File: src/rtl/if_prefetch_queue.sv
// Instruction-fetch front end: owns the fetch PC, issues one outstanding read at a time,
// and buffers returned instructions in a show-ahead FIFO for decode.
module if_prefetch_queue #(
    parameter logic [63:0] RESET_PC   = 64'h0000_0000_8000_0000,
    parameter int          DEPTH      = 4,
    parameter int          DATA_W     = 64,
    parameter logic [7:0]  FETCH_SIZE = 8'b0000_1111
) (
    input  logic              clk,
    input  logic              rst_n,
    input  logic              redirect_valid,
    input  logic [63:0]       redirect_pc,
    output logic              rx_r_valid_i,
    input  logic              rx_r_ready_o,
    output logic [63:0]       rx_r_addr_i,
    output logic [7:0]        rx_r_size_i,
    input  logic              rx_data_valid,
    output logic              rx_data_ready,
    input  logic [DATA_W-1:0] rx_data_read_o,
    output logic              inst_valid,
    input  logic              inst_ready,
    output logic [31:0]       inst,
    output logic [63:0]       inst_pc
);

    localparam int             PTR_W   = $clog2(DEPTH);
    localparam logic [PTR_W:0] DEPTH_C = DEPTH[PTR_W:0];

    typedef enum logic [1:0] {
        ST_IDLE,
        ST_REQ,
        ST_WAIT
    } state_t;

    state_t             state_reg, state_next;
    logic [63:0]        fpc_reg, fpc_next;
    logic [63:0]        req_pc_reg, req_pc_next;
    logic [63:0]        addr_reg, addr_next;
    logic               kill_reg, kill_next;
    logic [PTR_W:0]     count_reg;
    logic [PTR_W-1:0]   wr_ptr_reg, rd_ptr_reg;
    logic               push, pop;
    logic [31:0]        push_inst;

    logic [31:0]        inst_mem [DEPTH];
    logic [63:0]        pc_mem   [DEPTH];

    assign rx_r_valid_i  = (state_reg == ST_REQ);
    assign rx_data_ready = (state_reg == ST_WAIT);
    assign rx_r_addr_i   = addr_reg;
    assign rx_r_size_i   = FETCH_SIZE;

    assign push_inst = req_pc_reg[2] ? rx_data_read_o[63:32] : rx_data_read_o[31:0];

    // A redirect flushes the queue, so a pop in the same cycle must not move the read pointer.
    assign inst_valid = (count_reg != '0);
    assign pop        = inst_valid && inst_ready && !redirect_valid;
    assign inst       = inst_valid ? inst_mem[rd_ptr_reg] : 32'h0;
    assign inst_pc    = inst_valid ? pc_mem[rd_ptr_reg]   : 64'h0;

    always_comb begin
        state_next  = state_reg;
        fpc_next    = fpc_reg;
        req_pc_next = req_pc_reg;
        addr_next   = addr_reg;
        kill_next   = kill_reg;
        push        = 1'b0;

        case (state_reg)
            ST_IDLE: begin
                // Only one request is ever in flight, so count < DEPTH guarantees room for its data.
                if ((count_reg < DEPTH_C) && !redirect_valid) begin
                    state_next  = ST_REQ;
                    req_pc_next = fpc_reg;
                    addr_next   = {fpc_reg[63:3], 3'b000};
                end
            end
            ST_REQ: begin
                if (rx_r_ready_o) begin
                    state_next = ST_WAIT;
                end
            end
            ST_WAIT: begin
                if (rx_data_valid) begin
                    state_next = ST_IDLE;
                    kill_next  = 1'b0;
                    if (!kill_reg && !redirect_valid) begin
                        push     = 1'b1;
                        fpc_next = req_pc_reg + 64'd4;
                    end
                end
            end
            default: begin
                state_next = ST_IDLE;
            end
        endcase

        // The outstanding request still completes; kill marks its data as stale.
        if (redirect_valid) begin
            fpc_next = {redirect_pc[63:2], 2'b00};
            if ((state_reg == ST_REQ) || ((state_reg == ST_WAIT) && !rx_data_valid)) begin
                kill_next = 1'b1;
            end
        end
    end

    always_ff @(posedge clk or negedge rst_n) begin
        if (!rst_n) begin
            state_reg  <= ST_IDLE;
            fpc_reg    <= RESET_PC;
            req_pc_reg <= 64'h0;
            addr_reg   <= 64'h0;
            kill_reg   <= 1'b0;
        end else begin
            state_reg  <= state_next;
            fpc_reg    <= fpc_next;
            req_pc_reg <= req_pc_next;
            addr_reg   <= addr_next;
            kill_reg   <= kill_next;
        end
    end

    always_ff @(posedge clk or negedge rst_n) begin
        if (!rst_n) begin
            count_reg  <= '0;
            wr_ptr_reg <= '0;
            rd_ptr_reg <= '0;
        end else if (redirect_valid) begin
            count_reg  <= '0;
            wr_ptr_reg <= '0;
            rd_ptr_reg <= '0;
        end else begin
            if (push) begin
                wr_ptr_reg <= wr_ptr_reg + 1'b1;
            end
            if (pop) begin
                rd_ptr_reg <= rd_ptr_reg + 1'b1;
            end
            case ({push, pop})
                2'b10:   count_reg <= count_reg + 1'b1;
                2'b01:   count_reg <= count_reg - 1'b1;
                default: count_reg <= count_reg;
            endcase
        end
    end

    // Storage needs no reset: the outputs are gated by count.
    always_ff @(posedge clk) begin
        if (push) begin
            inst_mem[wr_ptr_reg] <= push_inst;
            pc_mem[wr_ptr_reg]   <= req_pc_reg;
        end
    end

endmodule

File: config.mk
export PLATFORM = asap7
export DESIGN_NAME = if_prefetch_queue
export DESIGN_NICKNAME = d
export VERILOG_FILES = /design/src/rtl/if_prefetch_queue.sv
export SDC_FILE = /design/constraint.sdc
export NUM_CORES = 1
export LEC_CHECK = 0
export ABC_AREA = 0
export BUFFER_PORTS_ARGS = -buffer_cell BUFx3_ASAP7_75t_R
export CAP_MARGIN = 30
export CORE_ASPECT_RATIO = 2
export CORE_MARGIN = 2
export CORE_UTILIZATION = 25
export CORNER = TC
export CTS_BUF_LIST = BUFx8_ASAP7_75t_R
export DETAILED_ROUTE_END_ITERATION = 12
export HOLD_SLACK_MARGIN = 5.0
export PLACE_DENSITY_LB_ADDON = 0.25
export RECOVER_POWER = 25
export SETUP_SLACK_MARGIN = 50.0
export SLEW_MARGIN = 10
export SYNTH_ARGS = -nofsm -noshare
export SYNTH_HDL_FRONTEND = slang
export SYNTH_SLANG_ARGS = --single-unit
File: constraint.sdc
# times in ps, capacitances in fF
create_clock -name clk -period 470 [get_ports clk]
set_input_delay 23.5 -clock clk [delete_from_list [all_inputs] [get_ports clk]]
set_output_delay 23.5 -clock clk [all_outputs]
set_load 1 [all_outputs]
File: asap7_excerpts/config.mk
# Excerpt of asap7/config.mk
# A value set with ?= is a default, which the design's own settings replace.
export DONT_USE_CELLS          = *x1p*_ASAP7* *xp*_ASAP7*
export DONT_USE_CELLS          += SDF* ICG*
export IO_PLACER_H             ?= M4
export IO_PLACER_V             ?= M5
export MIN_ROUTING_LAYER       ?= M2
export MIN_CLK_ROUTING_LAYER   ?= M4
export MAX_ROUTING_LAYER       ?= M7
File: asap7_excerpts/tech.lef
# Excerpt of asap7/lef/asap7_tech_1x_201209.lef
LAYER M2
  TYPE ROUTING ;
  DIRECTION HORIZONTAL ;
  WIDTH 0.018 ;
  PITCH 0.045 0.036 ;
END M2
LAYER M3
  TYPE ROUTING ;
  DIRECTION VERTICAL ;
  PITCH 0.036 ;
  WIDTH 0.018 ;
END M3
LAYER M4
  TYPE ROUTING ;
  DIRECTION HORIZONTAL ;
  PITCH 0.048 ;
  WIDTH 0.024 ;
END M4
LAYER M5
  TYPE ROUTING ;
  DIRECTION VERTICAL ;
  PITCH 0.048 ;
  WIDTH 0.024 ;
END M5
LAYER M6
  TYPE ROUTING ;
  DIRECTION HORIZONTAL ;
  PITCH 0.064 ;
  WIDTH 0.032 ;
END M6
LAYER M7
  TYPE ROUTING ;
  DIRECTION VERTICAL ;
  PITCH 0.064 ;
  WIDTH 0.032 ;
  TYPE ROUTING ;
  DIRECTION VERTICAL ;
END M7
# Excerpt of asap7/lef/asap7sc7p5t_28_R_1x_220121a.lef
SITE asap7sc7p5t
  CLASS CORE ;
  SIZE 0.054 BY 0.270 ;
END asap7sc7p5t
File: asap7_excerpts/setRC.tcl
# Excerpt of asap7/setRC.tcl
# Resistance in kohm and capacitance in fF, per um of wire. Final timing uses extracted values instead.
set_layer_rc -layer M2 -resistance 4.62311E-02 -capacitance 1.84542E-01
set_layer_rc -layer M3 -resistance 3.63251E-02 -capacitance 1.53955E-01
set_layer_rc -layer M4 -resistance 2.03083E-02 -capacitance 1.89434E-01
set_layer_rc -layer M5 -resistance 1.93005E-02 -capacitance 1.71593E-01
set_layer_rc -layer M6 -resistance 1.18619E-02 -capacitance 1.76146E-01
set_layer_rc -layer M7 -resistance 1.25311E-02 -capacitance 1.47030E-01
set_wire_rc -signal -resistance 3.23151E-02 -capacitance 1.73323E-01
set_wire_rc -clock -resistance 5.13971E-02 -capacitance 1.44549E-01
File: asap7_excerpts/cells.lib
/* Parts of the Liberty data used for synthesis and timing (excerpt, values as in the source). It
   holds, for a selection of cell families, the type with the most total area after synthesis (run
   1). It also covers part of the worst setup path after synthesis (run 1). Delay tables are given
   for some arcs of that path, cut to the rows and columns near its slews and loads. Of an arc's
   conditions, only those that set its delay on the path are kept. The other tables are samples, cut
   to their first index points. Units and nominal conditions, the same in each file, are given once.
   Other cells, attributes and tables are omitted. */
/* asap7/lib/NLDM/asap7sc7p5t_INVBUF_RVT_TT_nldm_220122.lib.gz */
library (asap7sc7p5t_INVBUF_RVT_TT_nldm_211120) {
  delay_model : table_lookup;
  capacitive_load_unit (1,ff);
  leakage_power_unit : "1pW";
  time_unit : "1ps";
  voltage_unit : "1V";
  input_threshold_pct_fall : 50;
  input_threshold_pct_rise : 50;
  nom_temperature : 25;
  nom_voltage : 0.7;
  output_threshold_pct_fall : 50;
  output_threshold_pct_rise : 50;
  slew_lower_threshold_pct_fall : 10;
  slew_lower_threshold_pct_rise : 10;
  slew_upper_threshold_pct_fall : 90;
  slew_upper_threshold_pct_rise : 90;
  operating_conditions (PVT_0P7V_25C) {
    process : 1;
    temperature : 25;
    voltage : 0.7;
  }
  lu_table_template (delay_template_7x7_x1) {
    variable_1 : input_net_transition;
    variable_2 : total_output_net_capacitance;
  }
  cell (BUFx2_ASAP7_75t_R) {
    area : 0.0729;
    leakage_power () {
      value : 136.426;
    }
    pin (Y) {
      direction : output;
      function : "A";
    }
    pin (A) {
      direction : input;
      capacitance : 0.534279;
    }
  }
  cell (BUFx3_ASAP7_75t_R) {
    area : 0.08748;
    pin (Y) {
      direction : output;
      function : "A";
      timing () {
        related_pin : "A";
        timing_sense : positive_unate;
        timing_type : combinational;
        cell_fall (delay_template_7x7_x1) {
          index_1 ("5, 10, 20, 40");
          index_2 ("2.88, 5.76, 11.52");
          values ( \
            "18.8667, 22.6254, 29.2754", \
            "20.5664, 24.3236, 30.9962", \
            "24.2364, 27.9728, 34.4761", \
            "30.5576, 34.4179, 41.1153" \
          );
        }
      }
    }
    pin (A) {
      direction : input;
      capacitance : 0.62959;
    }
  }
  cell (INVx1_ASAP7_75t_R) {
    area : 0.04374;
    leakage_power () {
      value : 51.1588;
    }
    pin (Y) {
      direction : output;
      function : "!A";
    }
    pin (A) {
      direction : input;
      capacitance : 0.619928;
    }
  }
}
/* asap7/lib/NLDM/asap7sc7p5t_OA_RVT_TT_nldm_211120.lib.gz */
library (asap7sc7p5t_OA_RVT_TT_nldm_211120) {
  lu_table_template (delay_template_7x7_x1) {
    variable_1 : input_net_transition;
    variable_2 : total_output_net_capacitance;
  }
  cell (OA211x2_ASAP7_75t_R) {
    area : 0.11664;
    pin (Y) {
      direction : output;
      function : "(A1 * B * C) + (A2 * B * C)";
      timing () {
        related_pin : "B";
        timing_sense : positive_unate;
        timing_type : combinational;
        when : "(A1 * A2 * C)";
        cell_fall (delay_template_7x7_x1) {
          index_1 ("10, 20");
          index_2 ("1.44, 2.88");
          values ( \
            "36.8354, 40.8781", \
            "40.1358, 44.159" \
          );
        }
      }
    }
    pin (A1) {
      direction : input;
      capacitance : 0.488092;
    }
    pin (A2) {
      direction : input;
      capacitance : 0.516908;
    }
    pin (B) {
      direction : input;
      capacitance : 0.393812;
    }
    pin (C) {
      direction : input;
      capacitance : 0.404454;
    }
  }
  cell (OA21x2_ASAP7_75t_R) {
    area : 0.10206;
    leakage_power () {
      value : 177.822;
    }
    pin (Y) {
      direction : output;
      function : "(A1 * B) + (A2 * B)";
    }
    pin (A1) {
      direction : input;
      capacitance : 0.554684;
    }
    pin (A2) {
      direction : input;
      capacitance : 0.584891;
    }
    pin (B) {
      direction : input;
      capacitance : 0.572654;
    }
  }
}
/* asap7/lib/NLDM/asap7sc7p5t_SEQ_RVT_TT_nldm_220123.lib */
library (asap7sc7p5t_SEQ_RVT_TT_nldm_220123) {
  lu_table_template (delay_template_7x7) {
    variable_1 : input_net_transition;
    variable_2 : total_output_net_capacitance;
  }
  power_lut_template (passive_power_template_7x1) {
    variable_1 : input_transition_time;
  }
  cell (DFFASRHQNx1_ASAP7_75t_R) {
    area : 0.37908;
    pin (QN) {
      direction : output;
      function : "IQN";
      timing () {
        related_pin : "CLK";
        timing_sense : non_unate;
        timing_type : rising_edge;
        cell_fall (delay_template_7x7) {
          index_1 ("5, 10");
          index_2 ("2.88, 5.76");
          values ( \
            "67.2161, 80.6453", \
            "68.9454, 82.3745" \
          );
        }
      }
    }
    pin (CLK) {
      direction : input;
      capacitance : 0.462899;
    }
    pin (D) {
      direction : input;
      capacitance : 0.561679;
    }
    pin (RESETN) {
      direction : input;
      capacitance : 0.73979;
    }
    pin (SETN) {
      direction : input;
      capacitance : 1.07945;
    }
    ff (IQN,IQNN) {
      clear : "!SETN";
      clocked_on : "CLK";
      next_state : "!D";
      preset : "!RESETN";
    }
  }
  cell (DFFHQNx1_ASAP7_75t_R) {
    area : 0.2916;
    leakage_power () {
      value : 229.737;
    }
    pin (QN) {
      direction : output;
      function : "IQN";
    }
    pin (CLK) {
      direction : input;
      capacitance : 0.474736;
      internal_power () {
        when : "(!D * !QN)";
        fall_power (passive_power_template_7x1) {
          index_1 ("5, 10");
          values ( \
            "0.573837, 0.570405" \
          );
        }
      }
    }
    pin (D) {
      direction : input;
      capacitance : 0.558822;
    }
    ff (IQN,IQNN) {
      clocked_on : "CLK";
      next_state : "!D";
    }
  }
}
/* asap7/lib/NLDM/asap7sc7p5t_SIMPLE_RVT_TT_nldm_211120.lib.gz */
library (asap7sc7p5t_SIMPLE_RVT_TT_nldm_211120) {
  lu_table_template (delay_template_7x7_x1) {
    variable_1 : input_net_transition;
    variable_2 : total_output_net_capacitance;
  }
  cell (NAND2x1_ASAP7_75t_R) {
    area : 0.08748;
    leakage_power () {
      value : 91.2355;
    }
    pin (Y) {
      direction : output;
      function : "(!A) + (!B)";
    }
    pin (A) {
      direction : input;
      capacitance : 0.990183;
    }
    pin (B) {
      direction : input;
      capacitance : 0.990331;
    }
  }
  cell (OR5x1_ASAP7_75t_R) {
    area : 0.11664;
    pin (Y) {
      direction : output;
      function : "(A) + (B) + (C) + (D) + (E)";
      timing () {
        related_pin : "E";
        timing_sense : positive_unate;
        timing_type : combinational;
        cell_fall (delay_template_7x7_x1) {
          index_1 ("5, 10, 20, 40, 80");
          index_2 ("0.72, 1.44");
          values ( \
            "45.4282, 49.9858", \
            "46.5301, 51.051", \
            "48.4148, 52.9409", \
            "51.6454, 56.1852", \
            "56.4926, 61.1164" \
          );
        }
      }
    }
    pin (A) {
      direction : input;
      capacitance : 0.516661;
    }
    pin (B) {
      direction : input;
      capacitance : 0.469667;
    }
    pin (C) {
      direction : input;
      capacitance : 0.468006;
    }
    pin (D) {
      direction : input;
      capacitance : 0.468636;
    }
    pin (E) {
      direction : input;
      capacitance : 0.505944;
    }
  }
}
# ---- Word-level counts from Yosys, hierarchy flattened
# Memory sizes are Yosys's and may differ from the RTL's.
# Cells that the tools add are included.
# Widths: inputs -> output; s select.
dict set report totals {
  output_inout_bits 171
  mem_bits_ro 0
  latchBits 0
  reg_bits 199
  n_memories 2
  wordCells 69
  ramBits 384
}
# memory words width rd rd_ports_with_merged_regs write_ports line
set memory_table {}
lappend memory_table {pc_mem 4 64 1 0 1 46} ;# logic [63:0] pc_mem [DEPTH];
lappend memory_table {inst_mem 4 32 1 0 1 45} ;# logic [31:0] inst_mem [DEPTH];
dict set report op_classes {
  n_bitwise 0
  shift 0
  n_mul 0
  muxes 26
  order_cmp 1
  addsub 5
  div_mod_pow 0
  eq_ne 7
  n_reduce_logical 20
}
# cell n
set op_table {}
lappend op_table {{$mux 64} 5}
lappend op_table {{$add 64x3->64 const B} 1}
lappend op_table {{$mux 32} 2}
lappend op_table {{$mux 2} 7}
lappend op_table {{$reduce_bool 2->1} 5}
lappend op_table {{$mux 1} 9}
lappend op_table {{$pmux 2 s3} 1}
lappend op_table {{$pmux 3 s2} 1}
lappend op_table {{$reduce_and 3->1} 2}
lappend op_table {{$reduce_bool 3->1} 2}
lappend op_table {{$logic_and 1x1->1} 5}
lappend op_table {{$add 2x1->2 const B} 2}
lappend op_table {{$eq 2x1->1 const B} 2}
lappend op_table {{$eq 2x2->1 const B} 2}
lappend op_table {{$ne 2x2->1 const B} 2}
lappend op_table {{$add 3x1->3 const B} 1}
lappend op_table {{$logic_not 1->1} 3}
lappend op_table {{$lt 3x3->1 const B} 1}
lappend op_table {{$mux 3} 1}
lappend op_table {{$sub 3x1->3 const B} 1}
lappend op_table {{$logic_not 2->1} 1}
lappend op_table {{$ne 2x1->1 const B} 1}
lappend op_table {{$reduce_and 2->1} 1}
lappend op_table {{$logic_or 1x1->1} 1}

# ---- Longest topological paths before layout
# Gate-level depths: netlist (run 1).
dict set report logic_depth {
  word_depth 8
  mapped_depth 10
  depth_no_buf 5
}

# ---- Least setup slack after synthesis (run 1)
# Ideal clock, no wire load.
dict set report synth_timing {
  path_kind {register to register}
  startpoint {reg req_pc_reg[6]}
  endpoint {reg fpc_reg[53]}
  period_less_slack_ps 375.0
  arrival_ps 366.5
  setup_time_ps 8.5
  stages_incl_launch_ff 9
  setup_slack_ps 95.0
  n_path_buf 3
  path_cell_list {DFFASRHQNx1 -> OR5x1 -> BUFx3 -> OR5x1 -> BUFx6f -> OR4x1 -> BUFx6f -> OR5x1 -> OA211x2}
}
dict set report synth_between {
  elab_chain_len 5
}
# item line
set synth_lines {}
lappend synth_lines {{from (decl)} 37} ;# logic [63:0] req_pc_reg, req_pc_next;
lappend synth_lines {{from (signal assigned)} 117} ;# req_pc_reg <= req_pc_next;
lappend synth_lines {{$add 64x3->64} 89} ;# fpc_next = req_pc_reg + 64'd4;
lappend synth_lines {{$mux 64} 87} ;# if (!kill_reg && !redirect_valid) begin
lappend synth_lines {{$mux 64} 84} ;# if (rx_data_valid) begin
lappend synth_lines {{$mux 64} 69} ;# case (state_reg)
lappend synth_lines {{$mux 64} 99} ;# if (redirect_valid) begin
lappend synth_lines {{to (signal assigned)} 116} ;# fpc_reg <= fpc_next;
lappend synth_lines {{to (decl)} 36} ;# logic [63:0] fpc_reg, fpc_next;
# Every way passes these cells. The select of a mux whose other input is x is not followed.
# A chain may end at the register's enable or synchronous reset.

# ---- Worst setup path after layout (run 1)
dict set report layout_timing {
  startpoint {reg state_reg[0]}
  endpoint {mem pc_mem[1][34]}
}
dict set report layout_between {
  elab_chain_len 4
}
# item line
set layout_lines {}
lappend layout_lines {{from (decl)} 35} ;# state_t state_reg, state_next;
lappend layout_lines {{from (signal assigned)} 115} ;# state_reg <= state_next;
lappend layout_lines {{$eq 2x2->1} 69}
lappend layout_lines {{$mux 1} 69}
lappend layout_lines {{$mux 1} 149} ;# if (push) begin
lappend layout_lines {{$mux 1 (not written as such)} 151} ;# pc_mem[wr_ptr_reg] <= req_pc_reg;
lappend layout_lines {{to (decl)} 46}
# Every way passes these cells.

# ---- Use of the excerpt's cells after synthesis (run 1)
# cell_type n total_area_um2
set synth_cell_usage {}
lappend synth_cell_usage {DFFHQNx1 384 111.974}
lappend synth_cell_usage {OA21x2 566 57.766}
lappend synth_cell_usage {DFFASRHQNx1 138 52.313}
lappend synth_cell_usage {NAND2x1 586 51.263}
lappend synth_cell_usage {BUFx2 338 24.640}
lappend synth_cell_usage {OA211x2 203 23.678}
lappend synth_cell_usage {INVx1 295 12.903}
lappend synth_cell_usage {OR5x1 24 2.799}
lappend synth_cell_usage {BUFx3 1 0.087}
lappend synth_cell_usage {{types not in the excerpt (29)} 492 50.782}
lappend synth_cell_usage {total 3027 388.207}

# ---- Worst setup path after synthesis (run 1), arc by arc
# Ideal clock, no wire load.
dict set report synth_launch {
  path_kind {register to register}
  launch_clk_at_ps 0.0
}
# cell_type pins edges input_slew_ps output_load_fF cell_delay_ps t_out_ps
set synth_arcs {}
lappend synth_arcs {DFFASRHQNx1 {CLK to QN} {rise to fall} 0.0 4.50 73.1 73.1}
lappend synth_arcs {OR5x1 {E to Y} {fall to fall} 48.5 0.63 52.1 125.2}
lappend synth_arcs {BUFx3 {A to Y} {fall to fall} 15.7 5.02 25.5 150.6}
lappend synth_arcs {OR5x1 {E to Y} {fall to fall} 15.9 1.20 50.7 201.3}
lappend synth_arcs {BUFx6f {A to Y} {fall to fall} 19.9 6.09 23.7 224.9}
lappend synth_arcs {OR4x1 {C to Y} {fall to fall} 11.7 1.20 40.1 265.1}
lappend synth_arcs {BUFx6f {A to Y} {fall to fall} 17.7 6.76 23.3 288.4}
lappend synth_arcs {OR5x1 {C to Y} {fall to fall} 12.5 0.39 42.5 330.9}
lappend synth_arcs {OA211x2 {B to Y} {fall to fall} 13.7 0.56 35.6 366.5}
dict set report synth_path_end {
  arrival_ps 366.5
  required_time_ps 461.5
  setup_slack_ps 95.0
}

==> flow_metrics.tcl, run 1 <==
set metrics [dict create \
    track_usage 0.0706 \
    worstPathMaxFanout 36 \
    cts_root_buf "BUFx8" \
    drt_iter0_markers 440 \
    cpMostUsedCell "OR4x1" \
    crit_required_ps 554 \
    start_util 0.252 \
    dieArea_mm2 0.00190 \
    largest_reg_flops 256 \
    coreArea_mm2 0.00154 \
    finClkSkew_ps 10.1 \
    vdd_drop_max_v 0.00315 \
    ant_nets 0 \
    maxCapViolCount 0 \
    drive_gt1_frac 0.495 \
    die-height_um 59.7 \
    cp-end-kind "flop" \
    drc_errors 0 \
    avgRoutedWirePerCell_um 2.72 \
    async_flop_share 0.264 \
    outcome "finished clean" \
    worstPathCellList "INVx1 > OR4x1 > OR4x1 > BUFx2 > BUFx6f > NAND2x1 > OA21x2" \
    setup_viol 0 \
    synth_area_um2 388 \
    swShare 0.347 \
    holdWs_ps 20.3 \
    dp_hpwl_um 7900 \
    htree_levels 2 \
    n_fill_cell 7374 \
    period_share 0.908 \
    worst_slew_pin_slew_ps 303 \
    synthCells 3027 \
    viasPerCell 6.78 \
    worst_path_max_delay_cell "DFFASRHQNx1" \
    drv_slew 0 \
    num_io_pins 305 \
    reg2reg_slack_ps 43 \
    combPwrFrac 0.441 \
    slew_headroom 0.0546 \
    rows 205 \
    p_seq_frac 0.362 \
    finalPower_mw 5.51 \
    path_clk_slew_ps 17 \
    p_clk_frac 0.197 \
    layout_common_cells "NAND2x1, OA21x2, BUFx2" \
    clk_latency_ps 99 \
    hold_path_class "in2reg" \
    internal-power_mw 3.60 \
    power_leakage_nw 423 \
    die_width_um 31.9 \
    power_density_mw_per_mm2 11700 \
    grt_pass1_vias 26400 \
    post-place-cells 3723 \
    p_sw_mw 1.91 \
    antennaDiodeCount 0 \
    tns_ps 0 \
    grt_remaining_overflow 0 \
    hold_viol 0 \
    ys_seq_elements 522 \
    wl_um 11700 \
    synth_ff_type "DFFHQNx1" \
    regMostFlops "pc_mem" \
    critPathKind "reg2reg" \
    io_buffers 291 \
    worstSetupStartpointType "flop" \
    place_congestion 0.567 \
    synthDistinctLibCells 38 \
    nets 3873 \
    synth-seq-area-share 0.423 \
    critical_path_arrival_ps 511 \
    place_area_um2 420 \
    cts_tree "done" \
    area_growth_pct 21.3 \
    grt_max_degree 98 \
    layout_commonest_cell "NAND2x1" \
    cts_buffer_depth 3 \
    route.vias.total 29200 \
    grt_pass1_wl_um 16600 \
    slowest_delay_ps 84 \
    ys.warnings.count 1 \
    dr.pass1.iters 5 \
    final_area_um2 471 \
    reg.largest.list "pc_mem (256), inst_mem (128)" \
    cts_inserted_buffers 61 \
    period_minus_slack_ps 427 \
    instances_no_fill 4304 \
    clock_sinks 522 \
    rsz0062_at_grt "yes" \
    fmax_mhz 2340 \
    synth.avg_cell_area_um2 0.128 \
]
power groups by stage:
| stage | clock network [mW] | logic (mW) | registers, mW |
|---|---|---|---|
| floorplan | 0 | 1.83 | 1.89 |
| global placement | 0 | 2.35 | 2.03 |
| detailed placement | 0 | 2.35 | 2.03 |
| CTS | 1.11 | 2.49 | 1.99 |
| global route | 1.15 | 2.60 | 2.01 |
| finish | 1.09 | 2.43 | 1.99 |
path summary, 6_finish.rpt:
| check | end | startpoint | cells past startpoint |
|---|---|---|---|
| hold / removal | fpc_reg[5]$_DFFE_PN0P_ | redirect_pc[5] | 6 |
| max in group asynchronous | fpc_reg[31]$_DFFE_PN1P_ | rst_n | 6 |
| setup / recovery | pc_mem[1][34]$_DFFE_PP_ | state_reg[0]$_DFFE_PN0P_ | 7 |
| hold reg to reg | pc_mem[0][0]$_DFFE_PP_ | pc_mem[0][0]$_DFFE_PP_ | 1 |
| min in group asynchronous | req_pc_reg[56]$_DFFE_PN0P_ | rst_n | 6 |
| setup reg to reg | pc_mem[1][34]$_DFFE_PP_ | state_reg[0]$_DFFE_PN0P_ | 7 |
critical path: cells and delay by family, from the launching register on:
family,cells,cell delay (ps)
buf+inv,3,110
simple gates,3,148
flops,1,84
compound gates,1,25
through the flow:
stage	worst slack (ps)	utilization
after floorplan	95.0	-
after global placement	74.2	0.273
after detailed placement	70.5	0.273
after CTS	50.1	0.305
after global routing	24.6	0.306
final	43.1	0.306
synthesized netlist by cell type, types with 16 or more instances:
library cell | number | area, um2
NAND2x1 | 586 | 51.3
OA21x2 | 566 | 57.8
DFFHQNx1 | 384 | 112
BUFx2 | 338 | 24.6
INVx1 | 295 | 12.9
OA211x2 | 203 | 23.7
DFFASRHQNx1 | 138 | 52.3
OR2x2 | 84 | 7.35
OR3x1 | 60 | 5.25
AO21x1 | 57 | 4.99
AND2x2 | 48 | 4.20
OR4x1 | 43 | 4.39
NOR2x1 | 38 | 3.32
OAI21x1 | 36 | 4.20
AO221x1 | 27 | 3.94
AND3x1 | 24 | 2.10
OR5x1 | 24 | 2.80
AO22x1 | 16 | 2.10
cell families after synthesis:
kind of cell	count (synthesis)	share of synthesized area
buffers and inverters	638	0.0984
AO/OA/AOI/OAI	935	0.261
XOR/XNOR	13	0.00537
flip-flops	522	0.423
AND/OR/NAND/NOR	916	0.211
adder cells (fa/ha/maj)	1	0.000338
other	2	0.000225
area by class of cell:
| type | count | area [um2] | area share |
|---|---|---|---|
| multi-input combinational | 1865 | 186 | 0.395 |
| tap | 513 | 15.0 | 0.0318 |
| timing repair inverter | 2 | 0.175 | 0.000372 |
| tie | 149 | 6.52 | 0.0138 |
| sequential | 522 | 164 | 0.349 |
| inverter | 295 | 13.0 | 0.0276 |
| clock inverter | 38 | 2.60 | 0.00551 |
| clock buffer | 77 | 13.5 | 0.0286 |
| timing repair buffer | 843 | 69.5 | 0.148 |
repair_timing:
action / in CTS / in global routing
hold endpoints to repair: 265 / 0
cloned: 0 / 7
setup endpoints to repair: 60 / 76
hold buffers: 452 / 0
pin swaps: 4 / 1
setup buffers: 0 / 7
metal layers:
layer  up-vias  wire length (um)  GRT usage
M1       11300                 -          -
M2       16600              4660      0.156
M3        1173              5860      0.151
M4         175               944     0.0216
M5           2               251     0.0130
M6           0                 0          0
M7           -                 0          0
(Power assumes the default switching activity.)
==> inputs of run 2 (changes only) <==
--- a/config.mk
+++ b/config.mk
@@ -9,8 +9,7 @@
 export BUFFER_PORTS_ARGS = -buffer_cell BUFx3_ASAP7_75t_R
 export CAP_MARGIN = 30
 export CORE_ASPECT_RATIO = 2
-export CORE_MARGIN = 2
-export CORE_UTILIZATION = 25
+export CORE_UTILIZATION = 45
 export CORNER = TC
 export CTS_BUF_LIST = BUFx8_ASAP7_75t_R
 export DETAILED_ROUTE_END_ITERATION = 12
==> flow_metrics.tcl, run 2 (synthesized netlist as in run 1, its figures left out) <==
set metrics [dict create \
    setup_viol 26 \
    period_minus_slack_ps 500 \
    crit_family "compound AO/OA/AOI/OAI gates" \
    coreArea_um2 857 \
    m3_usage 0.266 \
    hold_path_class "in2reg" \
    period_share 1.06 \
    grt_use_m4 0.0282 \
    maxCapViolCount 0 \
    drv_slew 80 \
    cts_root_buf "BUFx8" \
    ant_nets 0 \
    dieArea_um2 991 \
    drt_iter0_markers 539 \
    wl_um 9870 \
    route.vias.total 29200 \
    cts_tree "done" \
    slew_headroom -0.239 \
    vdd_drop_max_v 0.00431 \
    fmax_mhz 2000 \
    final_area_um2 454 \
    worst-path-buf-inv 3 \
    worst_slew_pin_slew_ps 396 \
    regMostFlops "pc_mem" \
    area_growth_pct 16.9 \
    instances_no_fill 3978 \
    dr.pass1.iters 4 \
    grt_remaining_overflow 0 \
    worst_path_max_delay_cell "OA211x2" \
    use_m2 0.246 \
    hold_viol 0 \
    cpMostUsedCell "BUFx3" \
    dp_hpwl_um 6360 \
    antennaDiodeCount 0 \
    largest_reg_flops 256 \
    crit_required_ps 447 \
    num_io_pins 305 \
    viasPerCell 7.34 \
    worstPathMaxFanout 97 \
    final_util 0.530 \
    die_width_um 22.8 \
    nets 3758 \
    critPathKind "reg2out" \
    grt_busiest_layer "M3" \
    layout_commonest_cell "NAND2x1" \
    grt_max_degree 105 \
    place_congestion 0.587 \
    cp-end-kind "primary output" \
    drc_errors 0 \
    track_usage 0.118 \
    finClkSkew_ps 8.07 \
    grt_pass1_vias 27800 \
    dp_slack_ps 47.7 \
    grt_pass1_wl_um 15000 \
    start_util 0.453 \
    power_density_mw_per_mm2 11700 \
    worstPathCellList "BUFx3 > BUFx10 > OA211x2 > OA21x2 > BUFx3" \
    place_area_um2 411 \
    drive_gt1_frac 0.479 \
    avgRoutedWirePerCell_um 2.48 \
    power_leakage_nw 407 \
    die-height_um 43.5 \
    path_clk_slew_ps 18 \
    outcome "finished, violations left" \
    worstRegToRegCells 7 \
    cts_buffer_depth 3 \
    io_buffers 291 \
    layout_common_cells "NAND2x1, OA21x2, BUFx2" \
    cp_num_cells 5 \
    htree_levels 2 \
    clk_latency_ps 93 \
    holdWs_ps 13.9 \
    rows 153 \
    post-place-cells 3487 \
    violations "slew limit, setup timing" \
    tns_ps -561 \
    finalPower_mw 5.33 \
    reg.largest.list "pc_mem (256), inst_mem (128)" \
    cts_inserted_buffers 56 \
    critical_path_arrival_ps 477 \
    hold_depth 7 \
    clock_sinks 522 \
    worstSetupStartpointType "flop" \
    setup_ws_ps -30.4 \
    rsz0062_at_grt "yes" \
    slowest_delay_ps 108 \
]
-- run 2: power by group --
part / internal [mW] / switching, mW / total [mW] / leakage [nW]
clock network: 0.517 / 0.473 / 0.990 / 18.0
logic: 1.31 / 1.02 / 2.32 / 279
registers: 1.68 / 0.329 / 2.01 / 110
-- run 2: final timing paths --
| path | to | from | slack [ps] |
|---|---|---|---|
| setup / recovery | inst_pc[25] | rd_ptr_reg[0]$_DFFE_PN0P_ | -30 |
| hold / removal | fpc_reg[22]$_DFFE_PN0P_ | redirect_pc[22] | 14 |
| setup reg to reg | pc_mem[1][48]$_DFFE_PP_ | state_reg[0]$_DFFE_PN0P_ | 48 |
| hold reg to reg | pc_mem[1][0]$_DFFE_PP_ | pc_mem[1][0]$_DFFE_PP_ | 54 |
| max in group asynchronous | req_pc_reg[44]$_DFFE_PN0P_ | rst_n | 272 |
| min in group asynchronous | req_pc_reg[16]$_DFFE_PN0P_ | rst_n | 48 |
-- run 2: worst register-to-register path, stage delays in order (launching register included) --
cell and delay [ps]:
DFFASRHQNx1 75, INVx1 18, OR4x1 80, OR4x1 62
BUFx6f 28, BUFx10 35, NAND2x1 85, OA21x2 27
-- run 2: layout make-up --
| type | instances | area (um2) |
|---|---|---|
| clock buffers | 70 | 12.2 |
| clock inverters | 36 | 1.78 |
| fillers | 4335 | 403 |
| inverters | 295 | 13.0 |
| multi-input cells | 1865 | 186 |
| flip-flops and latches | 522 | 164 |
| well taps | 306 | 8.92 |
| tie cells | 149 | 6.52 |
| repair buffers | 734 | 60.7 |
| repair inverters | 1 | 0.0583 |
-- run 2: routing by layer --
layer | up-vias | part of all wire | wire (um)
M7 | - | 0 | 0
M6 | 0 | 0.00010 | 1
M5 | 4 | 0.030 | 293
M4 | 240 | 0.097 | 961
M3 | 1666 | 0.53 | 5250
M2 | 16300 | 0.34 | 3360
M1 | 11000 | - | -
-- run 2: repair_timing --
action                                 in CTS  in global routing
hold buffers                              378                  0
pin swaps                                   0                 23
gates cloned                                1                  0
endpoints found under the hold margin     256                  0
setup endpoints to repair                  22                141
setup buffers                               2                  4
==> inputs of run 3 (changes only) <==
--- a/config.mk
+++ b/config.mk
@@ -13,6 +13,7 @@
 export CORNER = TC
 export CTS_BUF_LIST = BUFx8_ASAP7_75t_R
 export DETAILED_ROUTE_END_ITERATION = 12
+export GPL_TIMING_DRIVEN = 0
 export HOLD_SLACK_MARGIN = 5.0
 export PLACE_DENSITY_LB_ADDON = 0.25
 export RECOVER_POWER = 25
==> flow_metrics.tcl, run 3 (synthesized netlist as in run 1, its figures left out) <==
set metrics [dict create \
    regMostFlops "pc_mem" \
    die-height_um 43.5 \
    drc_errors 0 \
    critical_path_arrival_ps 498 \
    tns_ps 0 \
    drt_iter0_markers 644 \
    start_util 0.453 \
    wl_m3_um 6200 \
    worstSetupStartpointType "flop" \
    cp-end-kind "flop" \
    dieArea_um2 991 \
    slew_headroom -0.0148 \
    wl_um 11400 \
    power_density_mw_per_mm2 11600 \
    worst_path_max_delay_cell "DFFASRHQNx1" \
    clock_sinks 522 \
    layout_common_cells "BUFx2, NAND2x1, OA21x2" \
    track_usage 0.135 \
    violations "slew limit" \
    cpMostUsedCell "BUFx2" \
    final_util 0.546 \
    wl_m4_um 1150 \
    rsz0062_at_grt "yes" \
    die_width_um 22.8 \
    drive_gt1_frac 0.505 \
    worstPathCellList "INVx1 > AND5x1 > AND3x1 > BUFx2 > BUFx2 > BUFx2 > OA21x2" \
    crit_family "buffers and inverters" \
    clk_latency_ps 95 \
    viasPerCell 7.28 \
    avgRoutedWirePerCell_um 2.70 \
    power_leakage_nw 423 \
    route.vias.total 30800 \
    vdd_drop_max_v 0.00448 \
    num_io_pins 305 \
    cts_inserted_buffers 56 \
    maxCapViolCount 0 \
    cts_buffer_depth 3 \
    largest_reg_flops 256 \
    layout_commonest_cell "BUFx2" \
    setup_viol 0 \
    fmax_mhz 2390 \
    finClkSkew_ps 8.10 \
    cts_tree "done" \
    grt_remaining_overflow 0 \
    n_fill_cell 4624 \
    place_congestion 0.607 \
    coreArea_um2 857 \
    antennaDiodeCount 0 \
    reg.largest.list "pc_mem (256), inst_mem (128)" \
    drv_slew 13 \
    critPathKind "reg2reg" \
    grt_pass1_vias 27800 \
    period_minus_slack_ps 418 \
    wl_m2_um 3740 \
    outcome "finished, violations left" \
    ant_nets 0 \
    grt_pass1_wl_um 16500 \
    worstPathMaxFanout 10 \
    slowest_delay_ps 80 \
    io_buffers 290 \
    grt_max_degree 61 \
    period_share 0.889 \
    cts_root_buf "BUFx8" \
    nets 4011 \
    dr.pass1.iters 5 \
    hold_path_class "in2reg" \
    area_growth_pct 20.4 \
    hold_viol 0 \
    worst_slew_pin_slew_ps 325 \
    htree_levels 2 \
    worst-path-buf-inv 4 \
    path_clk_slew_ps 18 \
    rows 153 \
    holdWs_ps 11.6 \
    dp_hpwl_um 8370 \
    crit_required_ps 550 \
    finalPower_mw 5.44 \
]
run 3: changes by cell type in the layout (fill, tap and decap cells not counted), moves of 2 or more:
cell / delta
BUFx8: -11
NAND2x2: -13
INVx1: +8
BUFx16f: -3
BUFx10: -3
OR5x1: +2
BUFx6f: -15
INVx2: -7
NAND2x1: +13
OR5x2: -2
BUFx3: +9
BUFx2: +268
run 3: worst paths after layout:
kind / startpoint / end / slack [ps] / cells past startpoint
max in group asynchronous: rst_n / req_pc_reg[48]$_DFFE_PN0P_ / 128 / 6
max reg2reg: state_reg[1]$_DFFE_PN0P_ / pc_mem[3][36]$_DFFE_PP_ / 52 / 7
min reg2reg: pc_mem[1][1]$_DFFE_PP_ / pc_mem[1][1]$_DFFE_PP_ / 54 / 1
min: rx_data_read_o[23] / inst_mem[2][23]$_DFFE_PP_ / 12 / 5
max: state_reg[1]$_DFFE_PN0P_ / pc_mem[3][36]$_DFFE_PP_ / 52 / 7
min in group asynchronous: rst_n / req_pc_reg[28]$_DFFE_PN0P_ / 12 / 4
run 3: area by class of cell:
cell class | instances | area, um2 | share of cell area
flip-flops and latches | 522 | 164 | 0.352
multi-input cells | 1865 | 186 | 0.397
clock buffers | 61 | 10.7 | 0.0228
well taps | 306 | 8.92 | 0.0191
tie cells | 149 | 6.52 | 0.0139
clock inverters | 37 | 1.75 | 0.00374
inverters | 295 | 12.9 | 0.0276
plain buffers | 343 | 25.6 | 0.0547
repair buffers | 645 | 51.0 | 0.109
run 3: per-stage QoR:
stage	std cells	cell area (um2)	setup WS [ps]
2_1_floorplan	3174	395	95.0
3_5_place_dp	3772	430	32.7
3_3_place_gp	3770	429	34.0
4_1_cts	4220	468	51.2
5_1_grt	4223	467	38.1
6_report	4223	467	52.0
run 3: power by group:
part           switching, mW  total (mW)  leakage (nW)  internal [mW]
combinational           1.23        2.64           297           1.41
clock                  0.471       0.925          15.7          0.454
sequential             0.195        1.88           110           1.68
total                   1.89        5.44           423           3.55
run 3: timing repair:
action / 4_1_cts / 5_1_grt
hold buffers: 348 / 1
endpoints found under the setup margin: 117 / 134
gates cloned: 0 / 0
resized for setup: 6 / 17
setup buffers: 2 / 2
hold endpoints to repair: 275 / 1
run 3: metal layers:
layer  up-vias  global-route usage  share of wire
M1       11500                   -              -
M7           -                   0              0
M4         237              0.0301           0.10
M6           0                   0       0.000088
M2       17000               0.280           0.33
M5           2              0.0267          0.028
M3        1960               0.315           0.54
run 3: worst reg2reg max path, stage delays in order, from the launching register on:
cell and delay, ps:
DFFASRHQNx1 80, INVx1 25, AND5x1 72, AND3x1 34, BUFx2 36, BUFx2 55
BUFx2 67, OA21x2 34
